**src/rtl/mult_seq_pkg.sv**
```systemverilog
// Shared constants and types for the multiplier job sequencer.
package mult_seq_pkg;

    localparam int unsigned dp_width   = 5;
    localparam int unsigned fifo_depth = 4;
    localparam int unsigned wait_limit = 64;
    localparam int unsigned st_width   = 2;

    typedef enum logic [st_width-1:0] {
        IDLE,
        LAUNCH,
        WAIT_BUSY,
        WAIT_DONE
    } seq_state_t;

    typedef struct packed {
        logic [dp_width-1:0] multiplicand;
        logic [dp_width-1:0] multiplier;
    } operand_pair_t;

endpackage

```
**src/rtl/mult_seq_fifo.sv**
```systemverilog
// Synchronous FIFO of operand pairs; head is presented combinationally from storage.
module mult_seq_fifo
    import mult_seq_pkg::*;
#(
    parameter type         T     = operand_pair_t,
    parameter int unsigned DEPTH = fifo_depth
) (
    input  logic clk,
    input  logic rst_b,
    input  logic push,
    input  T     wr_data,
    input  logic pop,
    output T     head,
    output logic full,
    output logic empty
);

    localparam int unsigned AW = $clog2(DEPTH);

    typedef logic [AW-1:0] ptr_t;
    typedef logic [AW:0]   cnt_t;

    T     mem [DEPTH];
    ptr_t wr_ptr;
    ptr_t rd_ptr;
    cnt_t count;
    logic do_push;
    logic do_pop;

    assign full    = (count == cnt_t'(DEPTH));
    assign empty   = (count == '0);
    assign do_push = push && !full;
    assign do_pop  = pop && !empty;
    assign head    = mem[rd_ptr];

    always_ff @(posedge clk) begin
        if (!rst_b) begin
            wr_ptr <= '0;
            rd_ptr <= '0;
            count  <= '0;
        end else begin
            if (do_push) wr_ptr <= wr_ptr + ptr_t'(1);
            if (do_pop)  rd_ptr <= rd_ptr + ptr_t'(1);
            case ({do_push, do_pop})
                2'b10:   count <= count + cnt_t'(1);
                2'b01:   count <= count - cnt_t'(1);
                default: count <= count;
            endcase
        end
    end

    // Storage needs no reset: only entries below count are ever read as valid.
    always_ff @(posedge clk) begin
        if (do_push) mem[wr_ptr] <= wr_data;
    end

endmodule

```
**src/rtl/mult_job_sequencer.sv**
```systemverilog
// In-order job sequencer around the add-shift multiplier (start/rdy protocol).
// Define MULT_SEQ_STATS_EN to add the jobs_done and busy_cycles counters.
module mult_job_sequencer
    import mult_seq_pkg::*;
#(
    parameter int unsigned DP_WIDTH   = dp_width,
    parameter int unsigned FIFO_DEPTH = fifo_depth,
    parameter int unsigned WAIT_LIMIT = wait_limit
) (
    input  logic                  clk,
    input  logic                  rst_b,
    input  logic                  in_valid,
    output logic                  in_ready,
    input  logic [DP_WIDTH-1:0]   in_multiplicand,
    input  logic [DP_WIDTH-1:0]   in_multiplier,
    output logic                  mul_start,
    output logic [DP_WIDTH-1:0]   mul_multiplicand,
    output logic [DP_WIDTH-1:0]   mul_multiplier,
    input  logic                  mul_rdy,
    input  logic [2*DP_WIDTH-1:0] mul_product,
    output logic                  out_valid,
    input  logic                  out_ready,
    output logic [2*DP_WIDTH-1:0] out_product,
`ifdef MULT_SEQ_STATS_EN
    output logic [15:0]           jobs_done,
    output logic [15:0]           busy_cycles,
`endif
    output logic                  err
);

    localparam int unsigned CW = $clog2(WAIT_LIMIT) + 1;

    typedef logic [CW-1:0] wcnt_t;

    typedef struct packed {
        logic [DP_WIDTH-1:0] multiplicand;
        logic [DP_WIDTH-1:0] multiplier;
    } pair_t;

    seq_state_t state;
    wcnt_t      wait_cnt;
    pair_t      wr_pair;
    pair_t      head;
    logic       full;
    logic       empty;
    logic       push;
    logic       launch;
    logic       capture;
    logic       timeout;

    assign wr_pair  = '{multiplicand: in_multiplicand, multiplier: in_multiplier};
    assign in_ready = !full;
    assign push     = in_valid && in_ready;
    // An unconsumed result blocks launch so it can never be overwritten.
    assign launch   = (state == IDLE) && !empty && mul_rdy && (!out_valid || out_ready);
    assign capture  = (state == WAIT_DONE) && mul_rdy;
    assign timeout  = (wait_cnt == wcnt_t'(WAIT_LIMIT - 1));

    mult_seq_fifo #(
        .T     (pair_t),
        .DEPTH (FIFO_DEPTH)
    ) u_fifo (
        .clk     (clk),
        .rst_b   (rst_b),
        .push    (push),
        .wr_data (wr_pair),
        .pop     (launch),
        .head    (head),
        .full    (full),
        .empty   (empty)
    );

    always_ff @(posedge clk) begin
        if (!rst_b) begin
            state            <= IDLE;
            wait_cnt         <= '0;
            mul_start        <= 1'b0;
            mul_multiplicand <= '0;
            mul_multiplier   <= '0;
            out_valid        <= 1'b0;
            out_product      <= '0;
            err              <= 1'b0;
        end else begin
            mul_start <= 1'b0;
            if (out_valid && out_ready) out_valid <= 1'b0;
            case (state)
                IDLE: begin
                    if (launch) begin
                        mul_multiplicand <= head.multiplicand;
                        mul_multiplier   <= head.multiplier;
                        mul_start        <= 1'b1;
                        state            <= LAUNCH;
                    end
                end
                LAUNCH: begin
                    wait_cnt <= '0;
                    state    <= WAIT_BUSY;
                end
                WAIT_BUSY: begin
                    if (!mul_rdy) begin
                        wait_cnt <= '0;
                        state    <= WAIT_DONE;
                    end else if (timeout) begin
                        err   <= 1'b1;
                        state <= IDLE;
                    end else begin
                        wait_cnt <= wait_cnt + wcnt_t'(1);
                    end
                end
                WAIT_DONE: begin
                    if (capture) begin
                        out_product <= mul_product;
                        out_valid   <= 1'b1;
                        state       <= IDLE;
                    end else if (timeout) begin
                        err   <= 1'b1;
                        state <= IDLE;
                    end else begin
                        wait_cnt <= wait_cnt + wcnt_t'(1);
                    end
                end
                default: state <= IDLE;
            endcase
        end
    end

`ifdef MULT_SEQ_STATS_EN
    always_ff @(posedge clk) begin
        if (!rst_b) begin
            jobs_done   <= '0;
            busy_cycles <= '0;
        end else begin
            if (capture) jobs_done <= jobs_done + 16'd1;
            if (state != IDLE && busy_cycles != '1) busy_cycles <= busy_cycles + 16'd1;
        end
    end
`endif

endmodule

```
**config.mk**
```make
export PLATFORM = ihp-sg13g2
export DESIGN_NAME = mult_job_sequencer
export DESIGN_NICKNAME = d
export VERILOG_FILES = /design/src/rtl/mult_seq_pkg.sv /design/src/rtl/mult_seq_fifo.sv /design/src/rtl/mult_job_sequencer.sv
export SDC_FILE = /design/constraint.sdc
export NUM_CORES = 1
export LEC_CHECK = 0
export BUFFER_PORTS_ARGS = -buffer_cell sg13g2_buf_2
export CAP_MARGIN = 20
export CORE_MARGIN = 25
export CORE_UTILIZATION = 38
export DETAILED_ROUTE_END_ITERATION = 7
export HOLD_SLACK_MARGIN = 0.02
export PLACE_DENSITY = 0.61
export SLEW_MARGIN = 20
export SYNTH_ARGS = -nofsm -noshare
export SYNTH_HDL_FRONTEND = slang
export SYNTH_HIERARCHICAL = 1
export SYNTH_SLANG_ARGS = --single-unit
export TNS_END_PERCENT = 50
```
**constraint.sdc**
```tcl
create_clock -name clk -period 1.9 [get_ports clk]
set_clock_uncertainty 0.05 [all_clocks]
set_input_delay 0.57 -clock clk [delete_from_list [all_inputs] [get_ports clk]]
set_output_delay 0.57 -clock clk [all_outputs]
set_load 0.01 [all_outputs]
```
* Word-level counts from Yosys, hierarchy flattened
Memory sizes are Yosys's and may differ from the RTL's. A register that Yosys moved wholly into a read port is not among the register bits. Index checks and enable logic that the tools add are counted.
Word-level totals: register bits after elaboration 29, latch bits 0, memory bits (writable) 40, memory bits (read-only) 0, input port bits 25, output and inout bits 24, word-level logic and storage cells 68, memories 1
Cells by class: $add $sub $neg 5, $mul 0, div/mod/pow operators 0, magnitude comparators 0, equality and inequality tests 10, shifts and indexed selects 0, mux-type cells 20, bitwise gates (word level) 0, reduce and logical (&&, ||, !) cells 23
Memories:
- u_fifo.mem | depth 4, width 10, read ports 1, clocked after Yosys merged registers in 1, write ports 1, RTL line mult_seq_fifo.sv:23 | T mem [DEPTH];
Operators by type and width (number):
- $mux W7 | 3
- $pmux W7 S3 | 1
- $mux W1 | 9
- $logic_and A1 B1 Y1 | 8
- $mux W2 | 4
- $pmux W2 S4 | 1
- $reduce_and A2 Y1 | 4
- $add A7 B1 Y7 const B | 1
- $eq A7 B6 Y1 const B | 1
- $eq A2 B2 Y1 const B | 3
- $pmux W3 S2 | 1
- $add A2 B1 Y2 const B | 2
- $eq A2 B1 Y1 const B | 2
- $logic_not A1 Y1 | 4
- $ne A2 B2 Y1 const B | 2
- $reduce_bool A2 Y1 | 2
- $add A3 B1 Y3 const B | 1
- $eq A3 B3 Y1 const B | 1
- $logic_not A3 Y1 | 1
- $reduce_and A3 Y1 | 1
- $reduce_bool A3 Y1 | 1
- $sub A3 B1 Y3 const B | 1
- $logic_not A2 Y1 | 1
- $ne A2 B1 Y1 const B | 1
- 2 further kinds | 2

* Longest topological paths before layout
depth in word-level cells 8, depth in mapped cells 11, mapped depth without buffers 8

* Hierarchy
Netlist, hierarchy kept.
Modules (own cells, without submodules):
- mult_seq_fifo | times used 1, cells each 157, area each 4113.2 um^2
- mult_job_sequencer | times used 1, cells each 154, area each 2850.4 um^2

* Worst setup path after synthesis
Ideal clock, no wire load.
path kind input port to flip-flop, from input port out_ready, to register u_fifo.count[2], data arrival time 1.427 ns, slack 0.284 ns, cell stages on the path 8, path buffers 2, path through nand2b_1 -> nand4_1 -> inv_2 -> buf_8 -> buf_1 -> nor2b_1 -> and4_2 -> nor4_1
Between the ends: longest elaborated chain between the ends 5, elaborated cells on any way between the ends 7
RTL lines:
- start, declared | RTL line mult_job_sequencer.sv:22 | input logic out_ready,
- $logic_or A1 B1 Y1 (*) | RTL line mult_job_sequencer.sv:55 | assign launch = (state == IDLE) && !empty && mul_rdy && (!out_valid || out_ready);
- $logic_and A1 B1 Y1 (*) | RTL line mult_job_sequencer.sv:55
- named net launch | RTL line mult_job_sequencer.sv:47 | logic launch;
- $logic_and A1 B1 Y1 (*) | RTL line mult_seq_fifo.sv:33 | assign do_pop = pop && !empty;
- $eq A2 B1 Y1 or $eq A2 B2 Y1 (tied branches) | RTL line mult_seq_fifo.sv:44 | case ({do_push, do_pop})
- $pmux W3 S2 or $reduce_bool A2 Y1 (tied branches)
- end signal, assigned | RTL line mult_seq_fifo.sv:45 | 2'b10: count <= count + cnt_t'(1);
- end signal, assigned | RTL line mult_seq_fifo.sv:46 | 2'b01: count <= count - cnt_t'(1);
- end signal, assigned | RTL line mult_seq_fifo.sv:47 | default: count <= count;
- end, declared | RTL line mult_seq_fifo.sv:26 | cnt_t count;
The timed path passes the listed nets; every way through them passes the cells marked *. A chain may end at the register's enable or synchronous reset.

* Worst setup path after layout
from register u_fifo.count[2], to output port in_ready
Between the ends: longest elaborated chain between the ends 2
RTL lines:
- $eq A3 B3 Y1 | RTL line mult_seq_fifo.sv:30 | assign full = (count == cnt_t'(DEPTH));
- named net full | RTL line mult_job_sequencer.sv:44 | logic full;
- $logic_not A1 Y1 | RTL line mult_job_sequencer.sv:52 | assign in_ready = !full;
- end, declared | RTL line mult_job_sequencer.sv:13 | output logic in_ready,
The timed path passes the listed nets, and every way through them passes these cells.

==> impl_metrics.csv <==
group,metric,value,unit
run_status,status,"complete, but fails checks",
run_status,violations,"max-fanout violations",
clock_network,root_buffer,"buf_4",
critical_path,r2r_cells,8,
finish,layout_common_cells,"dfrbpq_1 (81), tiehi (81), buf_2 (54), mux2_1 (50), inv_1 (27)",
clock_network,holdBufCountCts,0,
global_routing,grt_pass1_vias,2751,
clock_network,path_clk_slew,0.03,ns
global_routing,grt.metal3_usage,0.0776,
sta,timing.final.crit_share,0.802,
finish,finalNonFillerCells,475,
flow_run,maxCapViolations,0,
sta,fin_crit,1.52,ns
route,vias_per_cell,5.24,
floorplanning,die-area,34400,µm²
sta,slew_violations,0,
place,dpl.hpwl,8.55,mm
sta,slew-limit-headroom,0.867,
synthesis,syn_avg_cell_area,22.4,µm²
synthesis,synthDistinctLibCells,35,
global_routing,grtUsagemetal2,0.107,
critical_path,critical-path-slowest-cell,"dfrbpq_1",
synthesis,synthCells,311,
sta,holdWs,0.241,ns
synthesis,syn_area,6960,µm²
global_routing,grt_pass1_wl,17.6,mm
route,drc,0,
finish,drive_above_1_share,0.183,
floorplanning,row_count,35,
finish,area_delta_synth_final,20.9,%
global_routing,antenna_found_initial,0,
global_routing,gr-total-overflow,0,
synthesis,synth_seq_area_share,0.570,
global_routing,metal4_usage,0,
critical_path,critPathKind,"reg2out",
clock_network,htree_levels,4,
critical_path,crit_buf_inv,2,
floorplanning,die_h,185,µm
clock_network,clock-sinks,81,
clock_network,cts_tree,"done",
finish,fin_area,8420,µm²
critical_path,crit_family,"flip-flops",
finish,fill_cells,1020,
place,dp.cells,443,
power_and_ir_drop,vdd.ir_drop.worst,0.00389,V
global_routing,grt_max_degree,17,
sta,tightest_slew,0.333,ns
finish,diodes,0,
floorplanning,start_util,0.390,
floorplanning,io_pins,49,
critical_path,crit_path_start_kind,"flop",
sta,fin_setup_tns,0,ns
clock_network,cts_resized,0,
clock_network,clk_latency,0.33,ns
clock_network,ctsLongestPathBuffers,2,
critical_path,crit_arrival,0.90,ns
power_and_ir_drop,p_leak,638,nW
min_path,hp-class,"reg2reg",
floorplanning,die_x,185,µm
sta,finalSetupViolCount,0,
critical_path,crit_cells,4,
synthesis,synth-seq-cells,81,
critical_path,end_kind,"output pin",
place,dpl_cell_area,7940,µm²
route,dr.pass1.iters,4,
place,place_congestion,0.524,
route,vias,2488,
sta,drv_fanout,1,
route,wl_per_cell,23.1,µm
finish,fin_util,0.472,
sta,rsz0062_at_grt,"no",
power_and_ir_drop,p_per_area,526,nW/µm²
critical_path,crit_required,1.28,ns
floorplanning,coreArea,17800,µm²
sta,fmax,657,MHz
synthesis,ys_warn_count,4,
route,ant_nets,0,
global_routing,grtUsageTotal,0.0454,
global_routing,grt.busiest_layer,"Metal2",
min_path,hold_path_depth,2,
sta,hold_viol_final,0,
clock_network,cts_setup_buffers,0,
critical_path,crit_fanout,8,
route,drt_iter0_markers,164,
critical_path,slowest_delay,0.25,ns
route,routed_wirelength,11.0,mm
critical_path,path_cells,"nand2b_1 > nor2_1 > inv_1 > buf_2",
clock_network,cts_buffers,17,
floorplanning,nWellTaps,0,
place,io_buffers,48,
finish,layout.nets,487,
synthesis,synth_ff_type,"dfrbpq_1",
area by class of cell:
type	count	area (µm²)	share of cell area
Sequential cell	81	3970	0.471
Multi-Input combinational cell	198	2690	0.320
Timing Repair Buffer	70	622	0.0739
Tie cell	81	588	0.0698
Clock buffer	17	392	0.0466
Clock inverter	15	81.6	0.00970
Inverter	13	72.6	0.00862
Yosys cell counts, types with 4 or more instances:
cell type | instances | area (µm²)
dfrbpq_1 | 81 | 3970
mux2_1 | 50 | 907
and2_1 | 21 | 191
o21ai_1 | 15 | 136
nand2_1 | 14 | 102
a21oi_1 | 13 | 118
nor2_1 | 13 | 94.3
inv_1 | 12 | 65.3
mux2_2 | 10 | 200
mux4_1 | 10 | 381
nand3_1 | 8 | 72.6
buf_1 | 7 | 50.8
nand4_1 | 6 | 65.3
nor2b_1 | 6 | 54.4
nor3_1 | 6 | 54.4
nand2b_1 | 5 | 45.4
buf_8 | 4 | 94.3
flip-flops by register name, indices dropped and copies added, names as in the netlist, named ones only:
| name | flops |
|---|---|
| u_fifo/mem | 40 |
| out_product | 10 |
| wait_cnt | 7 |
| mul_multiplicand | 5 |
| mul_multiplier | 5 |
| u_fifo/count | 3 |
| state | 2 |
| u_fifo/rd_ptr | 2 |
| u_fifo/wr_ptr | 2 |
| err | 1 |
| mul_start | 1 |
| out_valid | 1 |
kinds of logic after synthesis:
group | count (synthesis) | share of synthesized area
flops | 81 | 0.570
simple gates | 90 | 0.116
compound gates | 32 | 0.0440
other cells | 2 | 0.00208
xor+xnor | 6 | 0.0125
mux | 70 | 0.214
buf+inv | 30 | 0.0414
final timing paths:
path | slack, ns | end | start
max | 0.38 | in_ready | u_fifo/count[2]
min | 0.24 | err | err
max reg2reg | 0.46 | mul_multiplicand[0] | u_fifo/count[0]
min reg2reg | 0.24 | err | err
worst reg2reg max path: stages (launching register included):
cell	delay (ns)
dfrbpq_1	0.18
buf_1	0.15
nor3_1	0.11
inv_1	0.05
nand4_1	0.18
inv_2	0.09
buf_1	0.23
mux2_1	0.21
and2_1	0.08
power breakdown:
group,internal (mW),switching [mW]
Clock,0.658,0.462
Sequential,2.73,0.117
Combinational,0.288,0.171
Total,3.67,0.750
per-stage QoR:
stage | setup WS, ns | total power, mW
2_1_floorplan | 0.284 | 3.20
3_3_place_gp | 0.199 | 3.32
3_5_place_dp | 0.178 | 3.33
4_1_cts | 0.351 | 4.46
5_1_grt | 0.269 | 4.61
6_report | 0.377 | 4.43
per-layer routing:
metal   vias to the layer above  wire length, µm
Metal5                        -                0
Metal4                        0               31
Metal3                       12             5290
Metal2                     1079             5640
Metal1                     1397                -
(Power assumes the default switching activity.)
